--- src/rtl/stage_instruction_decode.sv ---
// Decode/operand-fetch stage: drives register-file read addresses, waits the
// read latency, then latches decoded fields, immediate and operands.
// Ports: clock, reset (sync, active-high), enable, instr_bits, rf_rs1_data,
//   rf_rs2_data -> rf_rs1_addr, rf_rs2_addr, is_complete, is_halted,
//   opcode, rd, funct3, funct7, imm, rs1_value, rs2_value.
module stage_instruction_decode #(
    parameter int XLEN             = 32,
    parameter int ILEN             = 32,
    parameter int REG_READ_LATENCY = 1
) (
    input  logic            clock,
    input  logic            reset,
    input  logic            enable,
    input  logic [ILEN-1:0] instr_bits,
    input  logic [XLEN-1:0] rf_rs1_data,
    input  logic [XLEN-1:0] rf_rs2_data,
    output logic [4:0]      rf_rs1_addr,
    output logic [4:0]      rf_rs2_addr,
    output logic            is_complete,
    output logic            is_halted,
    output logic [6:0]      opcode,
    output logic [4:0]      rd,
    output logic [2:0]      funct3,
    output logic [6:0]      funct7,
    output logic [XLEN-1:0] imm,
    output logic [XLEN-1:0] rs1_value,
    output logic [XLEN-1:0] rs2_value
);

    localparam logic [1:0] LAT = 2'(REG_READ_LATENCY);

    logic [31:0]     inst;
    logic [1:0]      counter;
    logic            read_complete;
    logic            next_halted;
    logic            legal;
    logic            fmt_r;
    logic            fmt_i;
    logic            fmt_s;
    logic            fmt_b;
    logic            fmt_u;
    logic            fmt_j;
    logic [31:0]     imm32;
    logic [XLEN-1:0] imm_ext;
    logic [XLEN-1:0] op1;
    logic [XLEN-1:0] op2;

    assign inst        = instr_bits[31:0];
    assign rf_rs1_addr = inst[19:15];
    assign rf_rs2_addr = inst[24:20];

    // Opcode classification into instruction formats
    always_comb begin
        fmt_r = 1'b0;
        fmt_i = 1'b0;
        fmt_s = 1'b0;
        fmt_b = 1'b0;
        fmt_u = 1'b0;
        fmt_j = 1'b0;
        legal = 1'b1;
        case (inst[6:0])
            7'b0110111: fmt_u = 1'b1;
            7'b0010111: fmt_u = 1'b1;
            7'b1101111: fmt_j = 1'b1;
            7'b1100111: fmt_i = 1'b1;
            7'b1100011: fmt_b = 1'b1;
            7'b0000011: fmt_i = 1'b1;
            7'b0100011: fmt_s = 1'b1;
            7'b0010011: fmt_i = 1'b1;
            7'b0110011: fmt_r = 1'b1;
            7'b1110011: fmt_i = 1'b1;
            default:    legal = 1'b0;
        endcase
    end

    always_comb begin
        imm32 = 32'd0;
        if (fmt_i) imm32 = {{20{inst[31]}}, inst[31:20]};
        if (fmt_s) imm32 = {{20{inst[31]}}, inst[31:25], inst[11:7]};
        if (fmt_b) imm32 = {{20{inst[31]}}, inst[7], inst[30:25],
                            inst[11:8], 1'b0};
        if (fmt_u) imm32 = {inst[31:12], 12'd0};
        if (fmt_j) imm32 = {{12{inst[31]}}, inst[19:12], inst[20],
                            inst[30:21], 1'b0};
    end

    assign imm_ext = XLEN'($signed(imm32));

    // U/J formats carry no rs1; only R/S/B read rs2; x0 always reads zero
    assign op1 = (rf_rs1_addr == 5'd0 || fmt_u || fmt_j) ? '0 : rf_rs1_data;
    assign op2 = (rf_rs2_addr != 5'd0 && (fmt_r || fmt_s || fmt_b))
               ? rf_rs2_data : '0;

    assign read_complete = (counter == 2'd0);
    assign next_halted   = is_halted | (enable & read_complete & ~legal);
    assign is_complete   = enable & read_complete & ~is_halted & ~next_halted;

    always_ff @(posedge clock) begin
        if (reset) begin
            counter <= LAT;
        end else if (enable) begin
            counter <= read_complete ? 2'd0 : counter - 2'd1;
        end else begin
            counter <= LAT;
        end
    end

    always_ff @(posedge clock) begin
        if (reset) begin
            is_halted <= 1'b0;
        end else begin
            is_halted <= next_halted;
        end
    end

    always_ff @(posedge clock) begin
        if (reset) begin
            opcode    <= '0;
            rd        <= '0;
            funct3    <= '0;
            funct7    <= '0;
            imm       <= '0;
            rs1_value <= '0;
            rs2_value <= '0;
        end else if (is_complete) begin
            opcode    <= inst[6:0];
            rd        <= inst[11:7];
            funct3    <= inst[14:12];
            funct7    <= inst[31:25];
            imm       <= imm_ext;
            rs1_value <= op1;
            rs2_value <= op2;
        end
    end

endmodule

--- config.mk ---
export PLATFORM = ihp-sg13g2
export DESIGN_NAME = stage_instruction_decode
export DESIGN_NICKNAME = d
export VERILOG_FILES = /design/src/rtl/stage_instruction_decode.sv
export SDC_FILE = /design/constraint.sdc
export NUM_CORES = 1
export LEC_CHECK = 0
export BUFFER_PORTS_ARGS = -buffer_cell sg13g2_buf_1
export CAP_MARGIN = 40
export CORE_MARGIN = 22
export CORE_UTILIZATION = 51
export DETAILED_ROUTE_END_ITERATION = 6
export PLACE_DENSITY = 0.82
export SETUP_SLACK_MARGIN = 0.2
export SLEW_MARGIN = 20
export SYNTH_ARGS = -nofsm -noshare
export SYNTH_HDL_FRONTEND = slang
export SYNTH_SLANG_ARGS = --single-unit
--- constraint.sdc ---
create_clock -name clock -period 1.7 [get_ports clock]
set_clock_uncertainty 0.1 [all_clocks]
set_input_delay 0.085 -clock clock [delete_from_list [all_inputs] [get_ports clock]]
set_output_delay 0.085 -clock clock [all_outputs]
set_load 0.01 [all_outputs]
# --- After elaboration in Yosys (flattened, before gate mapping) ---
# Cells that the tools add are included.
totals:
  regBits: 121
  in_bits: 99
  out_inout_bits: 130
  wordCells: 58
classes:
  addsub: 1
  n_eq_ne: 10
  mux: 15
  bitwise_logic: 9
  n_reduce_logical: 13
ops:
  columns: ["operator", "count"]
  rows:
  - ["32-bit two-way mux", 7]
  - ["7-bit equality test (second input constant)", 4]
  - ["7-bit by 6-bit equality test with 1-bit output (second input constant)", 3]
  - ["7-bit by 5-bit equality test with 1-bit output (second input constant)", 2]
  - ["10-bit OR reduction", 1]
  - ["1-bit two-way mux", 8]
  - ["7-bit by 2-bit equality test with 1-bit output (second input constant)", 1]
  - ["5-bit zero test", 1]
  - ["5-bit nonzero test", 1]
  - ["1-bit bitwise AND", 4]
  - ["1-bit logical OR", 4]
  - ["1-bit inverter", 4]
  - ["2-bit OR reduction", 2]
  - ["4-bit OR reduction", 1]
  - ["3-bit OR reduction", 1]
  - ["2-bit zero test", 1]
  - ["2-bit by 1-bit subtractor with 2-bit output (second input constant)", 1]
  - ["1-bit logical AND", 1]
  - ["1-bit OR", 1]

# --- Depth between registers and ports, before layout ---
# Gate-level depths: netlist (run 1).
logic_depth:
  word_depth: 8
  depth_mapped: 11
  depth_no_buf: 6

# --- Least setup slack after synthesis (run 1) ---
# No wires, ideal clock.
synth_timing:
  path_kind: "in2reg"
  startpoint: "input instr_bits[6]"
  endpoint: "register rs2_value[13]"
  setup_time_ps: 127
  t_arrival_ps: 1058
  required_ps: 1473
  slack_ps: 415
  path_stages: 11
  path_buffers: 6
  cell_sequence: "buf_8 -> nand4_1 -> or2_1 -> buf_4 -> nand3_1 -> buf_8 -> nand2_1 -> buf_4 -> buf_8 -> buf_8 -> o21ai_1"
synth_between:
  elab_chain_len: 8
  elab_cells_between_ends: 24
  cone_classes: "eq/ne (10); mux (5); bitwise (5); reduce/logical (4)"
synth_rtl:
  columns: ["element", "line", "text"]
  rows:
  - ["from (decl)", "14", "input logic [ILEN-1:0] instr_bits,"]
  - ["7-bit equality test (tied with other cells)", "61", "case (inst[6:0])"]
  - ["10-bit OR reduction (no line)", null, null]
  - ["1-bit two-way mux", "61", null]
  - ["1-bit inverter", "95", "assign next_halted = is_halted | (enable & read_complete & ~legal);"]
  - ["1-bit bitwise AND", "95", null]
  - ["1-bit OR", "95", null]
  - ["1-bit inverter", "96", "assign is_complete = enable & read_complete & ~is_halted & ~next_halted;"]
  - ["1-bit bitwise AND", "96", null]
  - ["to (signal assigned)", "132", "rs2_value <= op2;"]
  - ["to (decl)", "27", "output logic [XLEN-1:0] rs2_value"]
# Parallel ways exist; a longest one is shown, timed or not.
# A chain may end at the register's enable or synchronous reset.

# --- Worst setup path after layout (run 1) ---
layout_timing:
  startpoint: "register counter[0]"
  endpoint: "register rs1_value[9]"
layout_between:
  elab_chain_len: 6
  elab_cells_between_ends: 7
  cone_classes: "bitwise (6); reduce/logical (1)"
layout_rtl:
  columns: ["element", "line", "text"]
  rows:
  - ["from (decl)", "33", "logic [1:0] counter;"]
  - ["from (signal assigned)", "102", "counter <= read_complete ? 2'd0 : counter - 2'd1;"]
  - ["2-bit zero test *", "94", "assign read_complete = (counter == 2'd0);"]
  - ["1-bit bitwise AND *", "95, 96", null]
  - ["1-bit bitwise AND", "95", null]
  - ["1-bit OR", "95", null]
  - ["1-bit inverter", "96", null]
  - ["1-bit bitwise AND *", "96", null]
  - ["to (signal assigned)", "131", "rs1_value <= op1;"]
  - ["to (decl)", "26", "output logic [XLEN-1:0] rs1_value,"]
# Mark *: on every way between the ends. The rest lies on a longest branch, timed or not.

==> run summary, run 1 <==
OUTCOME
----------------------------------------------------------------------------------------
Status                                                                      finished with violations
Violated checks                                                             max-fanout violations

YOSYS
----------------------------------------------------------------------------------------
Sequential fraction of the synthesis area                                          0.548
Mean area per synthesized cell                                                  16.6 µm²
Post-synthesis instance area                                                   10800 µm²
Flops & latches, synth                                                               121
Warnings, synthesis                                                                    1
Cell variety after synth                                                              29
Number of instances in the synthesized netlist                                       650
Prevailing post-synth register cell                                         sg13g2_dfrbpq_1

PWR
----------------------------------------------------------------------------------------
Internal power component                                                       0.00689 W
Clock share of power                                                               0.475
Pwr/cell area                                                                 498 nW/µm²
Part of the total power dissipated in combinational logic                          0.055
Peak supply drop                                                                0.0203 V
Static leakage power                                                              410 nW
Portion of total power attributed to sequential cells                              0.470
NetSw                                                                          0.00137 W
PnR Total Power                                                                0.00826 W
Sw Ratio                                                                           0.165

GLOBAL ROUTE
----------------------------------------------------------------------------------------
Wire length of the first global-routing pass                                     50.7 mm
Via count of the first global-routing pass                                          6714
Number of antenna violations at the first check in global routing                      0
Overall Global Routing Usage                                                       0.127
Global route overflow                                                                  0
Largest net degree at the start of global routing                                     17

ROUTING
----------------------------------------------------------------------------------------
Total length of routed wires                                                     34.5 mm
Average wire per cell in the routed design                                       29.4 µm
Vias                                                                                6815
Antenna Nets Post-Route                                                                0
Average vias per placed instance                                                    5.80
Initial drt markers                                                                  576
Post-route DRC violation count                                                         0
Drt pass-1 iters                                                                       4

FINAL LAYOUT
----------------------------------------------------------------------------------------
Layout Utilization                                                                 0.794
Count of antenna diodes in the layout                                                  0
Area Growth Syn to Fin                                                             53.5%
NumNets Final                                                                       1270
Total non-filler cell area in the finished layout                              16600 µm²
Fraction of layout instances using a drive strength above 1                       0.0672

PLACEMENT
----------------------------------------------------------------------------------------
Dpl hpwl                                                                         22.7 mm
Placer Congestion                                                                  0.605
Post-DP Area                                                                   13400 µm²
Number of I/O port buffers                                                           228
Worst setup timing slack at the placement stage                                0.0754 ns

CLOCKING
----------------------------------------------------------------------------------------
Clock H-tree levels                                                                    5
Clock tree from TritonCTS                                                           done
Cts bufs inserted                                                                     49
Clock latency reported for the late side of the worst-skew pair                  0.37 ns
Clock transition at path regs                                                    0.02 ns
Clock sink total                                                                     121
Cell at the root of the clock tree                                          sg13g2_buf_8
Maximum count of clock buffers along a single path                                     3

SETUP PATH
----------------------------------------------------------------------------------------
Crit Path Category                                                          flop to flop
CP required                                                                      1.82 ns
Data arrival time of the worst path                                              1.59 ns
Launching element type of the critical path                                         flop
Crit path capture type                                                              flop
Worst-path fanout max                                                                  8

DIE
----------------------------------------------------------------------------------------
Starting Density                                                                   0.517
Std-Cell Core Area                                                             20900 µm²
Area enclosed by the die boundary                                              35900 µm²
Tapcells                                                                               0
Row Count                                                                             38
I/O pin count                                                                        229
Chip Height                                                                       190 µm
Die W                                                                             190 µm

TIMING
----------------------------------------------------------------------------------------
Unrepaired setup endpoints after global routing                                       no
Number of max-fanout violations in the final report                                    1
Slew @ Worst Pin                                                                0.391 ns
Worst setup slack after layout                                                  0.230 ns
Slew Limit Fails                                                                       0
Tightest slew margin relative to the limit                                         0.844
Portion of the clock cycle consumed by the worst path in the final layout          0.865
Setup TNS                                                                           0 ns
Shortest clock period the worst path allows after layout                         1.47 ns
Final hold violation count                                                             0
# setup viols final                                                                    0
Timing-limited maximum frequency                                               0.680 GHz

WORST HOLD PATH
----------------------------------------------------------------------------------------
Type of the worst min-delay path                                            input port to flop

RUN
----------------------------------------------------------------------------------------
Max_cap viols                                                                          0

-- placed cells by master, fill, tap and decap left out, types with 7 or more instances in the layout --
cell type and instances:
sg13g2_buf_8 36, sg13g2_nor2b_1 35, sg13g2_nor3_1 7, sg13g2_buf_2 14
sg13g2_o21ai_1 126, sg13g2_nand3_1 24, sg13g2_buf_1 311, sg13g2_nand2_1 64
sg13g2_tiehi 121, sg13g2_buf_16 16, sg13g2_nand4_1 34, sg13g2_nand2b_1 35
sg13g2_a21oi_1 34, sg13g2_inv_1 37, sg13g2_a221oi_1 30, sg13g2_dlygate4sd3_1 95
sg13g2_dfrbpq_1 121
-- power by group through the flow --
| stage | combinational [W] | sequential (W) | clock, W |
|---|---|---|---|
| after global routing | 0.000484 | 0.00388 | 0.00410 |
| after CTS | 0.000421 | 0.00388 | 0.00392 |
| after detailed placement | 0.000283 | 0.00391 | 0 |
| after floorplan | 0.000158 | 0.00391 | 0 |
| final | 0.000451 | 0.00388 | 0.00393 |
| after global placement | 0.000280 | 0.00391 | 0 |
-- routing by layer --
layer   global-route usage  wire [µm]  vias up  part of all wire
Metal1                   -          -     3287                 -
Metal2               0.335      17800     3192              0.52
Metal3               0.179      14200      334              0.41
Metal4              0.0132       2520        2             0.073
Metal5                   0          1        -          0.000029
-- synth_stat cells, types with 3 or more instances --
| cell | instances | area (µm²) |
|---|---|---|
| sg13g2_nand3b_1 | 3 | 38.1 |
| sg13g2_and3_1 | 3 | 38.1 |
| sg13g2_nor2b_1 | 36 | 327 |
| sg13g2_inv_1 | 30 | 163 |
| sg13g2_dfrbpq_1 | 121 | 5930 |
| sg13g2_buf_8 | 5 | 118 |
| sg13g2_nand3_1 | 24 | 218 |
| sg13g2_buf_4 | 7 | 102 |
| sg13g2_or2_1 | 3 | 27.2 |
| sg13g2_nand4_1 | 34 | 370 |
| sg13g2_a221oi_1 | 30 | 435 |
| sg13g2_o21ai_1 | 126 | 1140 |
| sg13g2_nor4_1 | 4 | 43.5 |
| sg13g2_nand2_1 | 65 | 472 |
| sg13g2_a21oi_1 | 34 | 308 |
| sg13g2_buf_2 | 10 | 90.7 |
| sg13g2_nor3_1 | 8 | 72.6 |
| sg13g2_buf_1 | 54 | 392 |
| sg13g2_nand2b_1 | 36 | 327 |
| sg13g2_nor2_1 | 5 | 36.3 |
-- sequential cells by signal, summed over array words and instances (netlist names) --
signal,flops
rs2_value,32
rs1_value,32
funct7,7
opcode,7
imm,32
funct3,3
rd,5
counter,2
is_halted,1
-- through the flow --
step           std cells  hold slack, ns
6_report            1176          0.0247
2_1_floorplan        770          0.0856
5_1_grt             1176          0.0246
3_3_place_gp        1020           0.148
3_5_place_dp        1021           0.152
4_1_cts             1174          0.0136
-- critical path, stage by stage, from the launching register on --
cell             delay [ns]
sg13g2_dfrbpq_1        0.18
sg13g2_nand2b_2        0.13
sg13g2_nor3_2          0.15
sg13g2_buf_4           0.17
sg13g2_buf_4           0.13
sg13g2_buf_1           0.09
sg13g2_buf_2           0.12
sg13g2_nand4_1         0.16
sg13g2_o21ai_1         0.10
-- area by class of cell --
cell class / instances / area (µm²)
Sequential cell: 121 / 5930
Fill cell: 808 / 4300
Timing Repair Buffer: 426 / 4050
Multi-Input combinational cell: 421 / 4020
Clock buffer: 49 / 1500
Tie cell: 121 / 878
Inverter: 31 / 174
Clock inverter: 7 / 38.1
-- worst paths after layout --
kind | from | end | slack [ns] | cells past startpoint
max reg2reg | counter[0] | rs1_value[9] | 0.23 | 8
min | reset | rs1_value[30] | 0.02 | 4
min reg2reg | counter[0] | counter[0] | 0.18 | 1
max | counter[0] | rs1_value[9] | 0.23 | 8
-- timing repair --
action | CTS | global route
pin swaps | 2 | 2
endpoints found under the hold margin | 117 | 0
setup endpoints to repair | 3 | 34
gates resized for setup | 2 | 11
hold buffers | 95 | 0
setup buffers | 2 | 2
-- kinds of logic (layout without fill, tap and decap cells) --
logic type	count (synthesis)	count (layout)	synth area share
simple gates	228	228	0.191
compound gates	191	191	0.176
flops	121	121	0.548
buf+inv	107	513	0.0811
other cells	1	121	0.000671
xor+xnor	1	1	0.00134
mux	1	1	0.00168
No activity file was read; power rests on OpenSTA's default activity.
==> run 2, diff against run 1 <==
Settings changed: CORE_MARGIN 22 to 25, PLACE_DENSITY 0.82 to 0.85.
==> run 2 against run 1 <==
  * The run still ends with max-fanout violations unresolved
  * Critical path depth is 1 higher
  * Count of clock-buffer cells in the layout did not move
  * Combinational power fell by 0.9%
  * Power is essentially flat
  * Flip-flop and latch count unchanged
  * Register-to-register slack hardly changed
  * First-iteration DRC count grew 3.3%
  * Routed wire length rose by 3.2%
  * Utilization down 0.23 points
  * Die area increased by 6.4%
  * Via count up 0.90%
  * Setup slack lost 0.0044 ns
  * Largest cell class unchanged
  * Largest power group unchanged
  * Highest routed layer unchanged
==> run summary, run 2 (synthesis gave the netlist of run 1 again) <==
TIMING
----------------------------------------------------------------------------------------
Slew @ Worst Pin                                                                0.374 ns   -0.0163 ns
Timing-limited maximum frequency                                               0.678 GHz   -0.30%
# setup viols final                                                                    0   unchanged
Slew Limit Fails                                                                       0   unchanged
Portion of the clock cycle consumed by the worst path in the final layout          0.867   +0.00259
Setup TNS                                                                           0 ns   unchanged
Final hold violation count                                                             0   unchanged
Shortest clock period the worst path allows after layout                         1.47 ns   +0.00441 ns
Number of max-fanout violations in the final report                                    1   unchanged
Unrepaired setup endpoints after global routing                                      yes
Hold WS                                                                        0.0402 ns   +0.0155 ns
Tightest slew margin relative to the limit                                         0.851   +0.00651

SETUP PATH
----------------------------------------------------------------------------------------
Launching element type of the critical path                                   input port
Terminus of the critical flop-to-flop path                                  rs2_value[8]
CP required                                                                      1.51 ns   -0.31 ns
Reg2reg setup slack                                                              0.24 ns   about the same
Worst Reg-to-Reg Cells                                                                 7   -1
Data arrival time of the worst path                                              1.29 ns   -0.30 ns
Crit path capture type                                                        output pin
Crit Path Category                                                          input port to output pin
Worst-path fanout max                                                                  8   unchanged
Startpoint of the worst-slack reg-to-reg timing path                          counter[0]

ROUTING
----------------------------------------------------------------------------------------
Drt pass-1 iters                                                                       5   +1
Average vias per placed instance                                                    5.90   +1.8%
Total Metal4 wirelength after detailed routing                                   2.82 mm   +12%
Initial drt markers                                                                  595   +3.3%
Routed Metal3 length                                                             14.2 mm   +0.48%
Antenna Nets Post-Route                                                                0   unchanged
Wl on Metal2                                                                     18.5 mm   +3.9%
Vias                                                                                6876   +0.90%
Total length of routed wires                                                     35.6 mm   +3.2%
Post-route DRC violation count                                                         0   unchanged
Average wire per cell in the routed design                                       30.5 µm   +4.1%

PLACEMENT
----------------------------------------------------------------------------------------
Number of I/O port buffers                                                           228   unchanged
Placer Congestion                                                                  0.587   -3.0%
Placed Cells incl. Taps                                                             1013   -0.78%
Dpl hpwl                                                                         23.4 mm   +3.2%

OUTCOME
----------------------------------------------------------------------------------------
Status                                                                      finished with violations
Violated checks                                                             max-fanout violations

PWR
----------------------------------------------------------------------------------------
Clock share of power                                                               0.476   about the same
Static leakage power                                                              410 nW   about the same
Internal power component                                                       0.00689 W   about the same
Part of the total power dissipated in combinational logic                          0.054   about the same
Peak supply drop                                                                0.0104 V   -49%
NetSw                                                                          0.00138 W   +0.74%
Sw Ratio                                                                           0.167   +0.00112
PnR Total Power                                                                0.00826 W   about the same
Pwr/cell area                                                                 501 nW/µm²   +0.69%
Portion of total power attributed to sequential cells                              0.470   about the same

GLOBAL ROUTE
----------------------------------------------------------------------------------------
Largest net degree at the start of global routing                                     17   unchanged
Wire length of the first global-routing pass                                     52.4 mm   +3.3%
Global route overflow                                                                  0   unchanged
Overall Global Routing Usage                                                       0.122   -0.00439
Number of antenna violations at the first check in global routing                      0   unchanged
Via count of the first global-routing pass                                          6679   -0.52%

CLOCKING
----------------------------------------------------------------------------------------
Cell at the root of the clock tree                                          sg13g2_buf_8
Clock tree from TritonCTS                                                           done
Cts bufs inserted                                                                     49   unchanged
Clock sink total                                                                     121   unchanged
Clock transition at path regs                                                    0.02 ns   about the same
Clock latency reported for the late side of the worst-skew pair                  0.36 ns   about the same
Maximum count of clock buffers along a single path                                     3   unchanged
Clock H-tree levels                                                                    5   unchanged

FINAL LAYOUT
----------------------------------------------------------------------------------------
Commonest non-fill, non-tap cell in the layout                              sg13g2_buf_1
Fraction of layout instances using a drive strength above 1                       0.0609   -0.00628
Largest registers                                                           imm (32), rs1_value (32), rs2_value (32)
Number of non-filler instances in the completed layout                              1166   -0.85%
Layout Utilization                                                                 0.792   -0.00234
Count of antenna diodes in the layout                                                  0   unchanged
NumNets Final                                                                       1260   -0.79%
Commonest cells after routing, fill and taps aside                          sg13g2_buf_1, sg13g2_o21ai_1, sg13g2_dfrbpq_1, sg13g2_tiehi, sg13g2_dlygate4sd3_1
Area Growth Syn to Fin                                                             52.5%

RUN
----------------------------------------------------------------------------------------
Max_cap viols                                                                          0   unchanged

DIE
----------------------------------------------------------------------------------------
Starting Density                                                                   0.519   +0.00171
Row Count                                                                             38   unchanged
Tapcells                                                                               0   unchanged
Std-Cell Core Area                                                             20800 µm²   -0.33%
I/O pin count                                                                        229   unchanged
Area enclosed by the die boundary                                              38200 µm²   +6.4%
Die W                                                                             196 µm   +3.2%
Chip Height                                                                       196 µm   +3.2%

WORST HOLD PATH
----------------------------------------------------------------------------------------
Worst Hold Launch                                                                  reset
Type of the worst min-delay path                                            input port to flop
Cell depth of the worst min-delay path                                                 4   unchanged
Hold path endpoint                                                          rs1_value[7]

-- run 2: worst max path at each step --
stage | from | slack (ns) | depth (start not counted) | endpoint
6_report | instr_bits[2] | 0.23 | 9 | is_complete
2_1_floorplan | instr_bits[6] | 0.42 | 11 | rs2_value[13]
5_1_grt | instr_bits[2] | 0.13 | 9 | is_complete
3_3_place_gp | instr_bits[2] | 0.14 | 9 | rs1_value[9]
4_1_cts | counter[0] | 0.17 | 7 | is_complete
3_5_place_dp | instr_bits[2] | 0.09 | 9 | rs1_value[5]
-- run 2: timing repair --
action / in CTS / in global routing
resized for setup: 3 / 6
hold buffers: 96 / 0
endpoints found under the setup margin: 15 / 53
pin swaps: 1 / 1
setup buffers: 1 / 0
endpoints found under the hold margin: 117 / 0
-- run 2: critical path: stages --
cell and delay (ns):
sg13g2_buf_1 0.10, sg13g2_nand4_1 0.30, sg13g2_or2_1 0.20, sg13g2_nand3_1 0.09
sg13g2_nand2_1 0.09, sg13g2_buf_4 0.12, sg13g2_inv_4 0.06, sg13g2_buf_4 0.13
sg13g2_buf_1 0.11
-- run 2: cell type report --
type,count,area [µm²]
Clock buffer,49,1500
Clock inverter,7,38.1
Fill cell,797,4330
Inverter,31,174
Multi-Input combinational cell,421,4020
Sequential cell,121,5930
Tie cell,121,878
Timing Repair Buffer,416,3940
-- run 2: stage by stage --
step | worst slack (ns) | instance area [µm²]
finish | 0.226 | 16500
global route | 0.131 | 16500
global placement | 0.145 | 13300
CTS | 0.169 | 16500
floorplan | 0.415 | 11700
detailed placement | 0.0851 | 13300
-- run 2: routing by layer --
layer	part of all wire	vias to the layer above	track usage
Metal1	-	3281	-
Metal3	0.40	399	0.169
Metal5	0.00098	-	0
Metal4	0.079	7	0.0119
Metal2	0.52	3189	0.328
-- run 2: power groups by stage --
stage,Clock (W),Sequential (W),Combinational (W)
CTS,0.00394,0.00388,0.000417
finish,0.00393,0.00388,0.000447
global placement,0,0.00391,0.000275
global route,0.00411,0.00388,0.000480
floorplan,0,0.00391,0.000158
detailed placement,0,0.00391,0.000278
==> run 3, diff against run 2 <==
Settings changed: BUFFER_PORTS_ARGS -buffer_cell sg13g2_buf_1 to not set, CORE_UTILIZATION 51 to 62, DONT_BUFFER_PORTS set to 1.
==> run 3 against run 2 <==
  * The run ends with negative hold slack, max-fanout violations unresolved
  * Die area decreased by 13%
  * Fmax down 5.8%
  * Hold slack got worse by 0.052 ns
  * Count of clock-buffer cells in the layout did not move
  * Utilization is 13 points higher
  * Register-to-register slack got worse by 0.10 ns
  * Global-route usage is 1.9 points higher
  * Flip-flop and latch count unchanged
  * Via count rose by 3.7%
  * Setup slack lost 0.090 ns
  * Non-clock buffer count decreased by 158
  * Largest cell class unchanged
  * Highest routed layer unchanged
==> run summary, run 3 (synthesis gave the netlist of run 1 again) <==
WORST HOLD PATH
----------------------------------------------------------------------------------------
Worst Hold Launch                                                           instr_bits[6]
Hold path endpoint                                                                imm[1]
Type of the worst min-delay path                                            input port to flop
Cell depth of the worst min-delay path                                                 4   unchanged

PWR
----------------------------------------------------------------------------------------
Peak supply drop                                                               0.00598 V   -43%
Part of the total power dissipated in combinational logic                          0.059   +0.005
Pwr/cell area                                                                 428 nW/µm²   -15%
Sw Ratio                                                                           0.179   +0.0120
Clock share of power                                                               0.358   -0.118
NetSw                                                                          0.00119 W   -14%
Internal power component                                                       0.00546 W   -21%
Static leakage power                                                              244 nW   -41%
PnR Total Power                                                                0.00665 W   -20%
Portion of total power attributed to sequential cells                              0.582   +0.112

SETUP PATH
----------------------------------------------------------------------------------------
Terminus of the critical flop-to-flop path                                        imm[6]
Worst Reg-to-Reg Cells                                                                 8   +1
Worst-path fanout max                                                                  7   -1
Slowest cell delay on critical path                                              0.26 ns   -0.04 ns
Reg2reg setup slack                                                              0.14 ns   -0.10 ns
Crit Path Category                                                          flop to flop
Startpoint of the worst-slack reg-to-reg timing path                          counter[0]
Worst Path Buf+Inv                                                                     4   -1
Launching element type of the critical path                                         flop
Cells along the critical path                                               nand2b_2, or3_2, buf_1, buf_1, buf_2, buf_2, o21ai_1, a21oi_1
Crit path capture type                                                              flop
CP required                                                                      1.89 ns   +0.38 ns
Slowest-stage cell, CP                                                      sg13g2_or3_2
Dominant delay contributor by cell family on the critical path              buffers and inverters
Data arrival time of the worst path                                              1.76 ns   +0.47 ns

GLOBAL ROUTE
----------------------------------------------------------------------------------------
Global route overflow                                                                  0   unchanged
Via count of the first global-routing pass                                          6384   -4.4%
Wire length of the first global-routing pass                                     52.3 mm   -0.22%
Number of antenna violations at the first check in global routing                      0   unchanged
Largest net degree at the start of global routing                                    123   +106
Overall Global Routing Usage                                                       0.142   +0.0195

DIE
----------------------------------------------------------------------------------------
Die W                                                                             182 µm   -6.9%
Tapcells                                                                               0   unchanged
I/O pin count                                                                        229   unchanged
Row Count                                                                             34   -11%
Area enclosed by the die boundary                                              33100 µm²   -13%
Std-Cell Core Area                                                             16900 µm²   -19%
Chip Height                                                                       182 µm   -6.9%
Starting Density                                                                   0.639   +0.120

CLOCKING
----------------------------------------------------------------------------------------
Clock H-tree levels                                                                    5   unchanged
Cell at the root of the clock tree                                          sg13g2_buf_4
Cts bufs inserted                                                                     49   unchanged
Maximum count of clock buffers along a single path                                     3   unchanged
Clock tree from TritonCTS                                                           done
Clock transition at path regs                                                    0.04 ns   +0.02 ns
Clock sink total                                                                     121   unchanged
Clock latency reported for the late side of the worst-skew pair                  0.42 ns   +0.06 ns

FINAL LAYOUT
----------------------------------------------------------------------------------------
Area occupied by registers                                                      5930 µm²   unchanged
Fraction of layout instances using a drive strength above 1                       0.0784   +0.0175
Count of antenna diodes in the layout                                                  0   unchanged
Commonest cells after routing, fill and taps aside                          sg13g2_dlygate4sd3_1, sg13g2_o21ai_1, sg13g2_dfrbpq_1, sg13g2_tiehi, sg13g2_nand2_1
Commonest non-fill, non-tap cell in the layout                              sg13g2_dlygate4sd3_1
Layout Utilization                                                                 0.919   +0.128
Fill cell instance count of the final layout                                         408   -49%
Area Growth Syn to Fin                                                             43.8%
NumNets Final                                                                       1102   -13%
Area used by multi-input combinational logic                                    4030 µm²   +0.27%
Largest registers                                                           imm (32), rs1_value (32), rs2_value (32)

PLACEMENT
----------------------------------------------------------------------------------------
Worst setup timing slack at the placement stage                               -0.0588 ns   -0.144 ns
Dpl hpwl                                                                         21.0 mm   -10%
Number of I/O port buffers                                                             0   -100%
Placer Congestion                                                                  0.591   +0.68%

ROUTING
----------------------------------------------------------------------------------------
Total length of routed wires                                                     39.8 mm   +12%
Wl on Metal2                                                                     19.0 mm   +2.4%
Post-route DRC violation count                                                         0   unchanged
Total Metal4 wirelength after detailed routing                                   5.39 mm   +91%
Average wire per cell in the routed design                                       39.5 µm   +29%
Drt pass-1 iters                                                                       5   unchanged
Average vias per placed instance                                                    7.07   +20%
Vias                                                                                7130   +3.7%
Antenna Nets Post-Route                                                                0   unchanged
Initial drt markers                                                                 1092   +84%
Routed Metal3 length                                                             15.4 mm   +8.0%

TIMING
----------------------------------------------------------------------------------------
Hold WS                                                                       -0.0122 ns   -0.0523 ns
# setup viols final                                                                    0   unchanged
Number of max-fanout violations in the final report                                    2   +1
Shortest clock period the worst path allows after layout                         1.56 ns   +0.0904 ns
Tightest slew margin relative to the limit                                         0.792   -0.0587
Unrepaired setup endpoints after global routing                                      yes
Slew Limit Fails                                                                       0   unchanged
Setup TNS                                                                           0 ns   unchanged
Portion of the clock cycle consumed by the worst path in the final layout          0.921   +0.0532
Worst setup slack after layout                                                  0.135 ns   -0.0904 ns
Timing-limited maximum frequency                                               0.639 GHz   -5.8%
Slew @ Worst Pin                                                                0.522 ns   +0.147 ns
Final hold violation count                                                             1   +1

RUN
----------------------------------------------------------------------------------------
Max_cap viols                                                                          0   unchanged

OUTCOME
----------------------------------------------------------------------------------------
Status                                                                      finished with violations
Violated checks                                                             negative hold slack, max-fanout violations

==> run 3: cell count changes in the layout (fill, tap and decap cells not counted), moves of 5 or more <==
cell / previous run / this run
sg13g2_buf_1: 308 / 61
sg13g2_buf_16: 16 / 2
sg13g2_buf_2: 8 / 13
sg13g2_buf_4: 3 / 35
sg13g2_buf_8: 34 / 18
sg13g2_dlygate4sd3_1: 96 / 178
==> run 3: power by group through the flow <==
stage                     logic, W  registers (W)  clock network [W]
final                     0.000393        0.00387            0.00238
after global routing      0.000413        0.00387            0.00250
after CTS                 0.000298        0.00388            0.00226
after detailed placement  0.000148        0.00392                  0
after global placement    0.000143        0.00392                  0
after floorplan           0.000158        0.00391                  0
==> run 3: through the flow <==
step,area (µm²),std cells
after floorplan,11700,770
after global placement,11500,763
after detailed placement,11500,763
after CTS,15100,985
after global routing,15500,1008
final,15500,1008
==> run 3: how the worst max path moves through the flow <==
stage / startpoint / endpoint / slack, ns / depth (start not counted)
2_1_floorplan: instr_bits[6] / rs2_value[13] / 0.42 / 11
3_3_place_gp: instr_bits[2] / imm[17] / 0.11 / 7
3_5_place_dp: instr_bits[2] / imm[26] / -0.06 / 7
4_1_cts: counter[0] / imm[0] / 0.20 / 5
5_1_grt: reset / rs1_value[21] / 0.09 / 7
6_report: counter[0] / imm[6] / 0.14 / 8
==> run 3: cell type report <==
class,instances,area share
timing repair buffer,258,0.234
multi-input combinational,421,0.260
tie,121,0.0565
sequential,121,0.381
clock buffer,49,0.0551
inverter,31,0.0112
clock inverter,7,0.00245
==> run 3: what timing repair did <==
action	in CTS	in global routing
hold endpoints to repair	121	60
endpoints found under the setup margin	2	59
setup buffers	1	8
gates resized for setup	2	23
hold buffers	165	15
pin swaps	1	4
==> run 3: worst register-to-register path: stages (launching register included) <==
cell and delay (ns):
sg13g2_dfrbpq_1 0.20, sg13g2_nand2b_2 0.13, sg13g2_or3_2 0.26, sg13g2_buf_1 0.12, sg13g2_buf_1 0.14, sg13g2_buf_2 0.13, sg13g2_buf_2 0.12, sg13g2_o21ai_1 0.15
sg13g2_a21oi_1 0.10
==> run 3: layer usage <==
layer,GRT usage,up-vias,part of all wire
Metal1,-,2947,-
Metal2,0.374,3470,0.48
Metal3,0.196,694,0.39
Metal4,0.0197,19,0.14
Metal5,0,-,0.0023
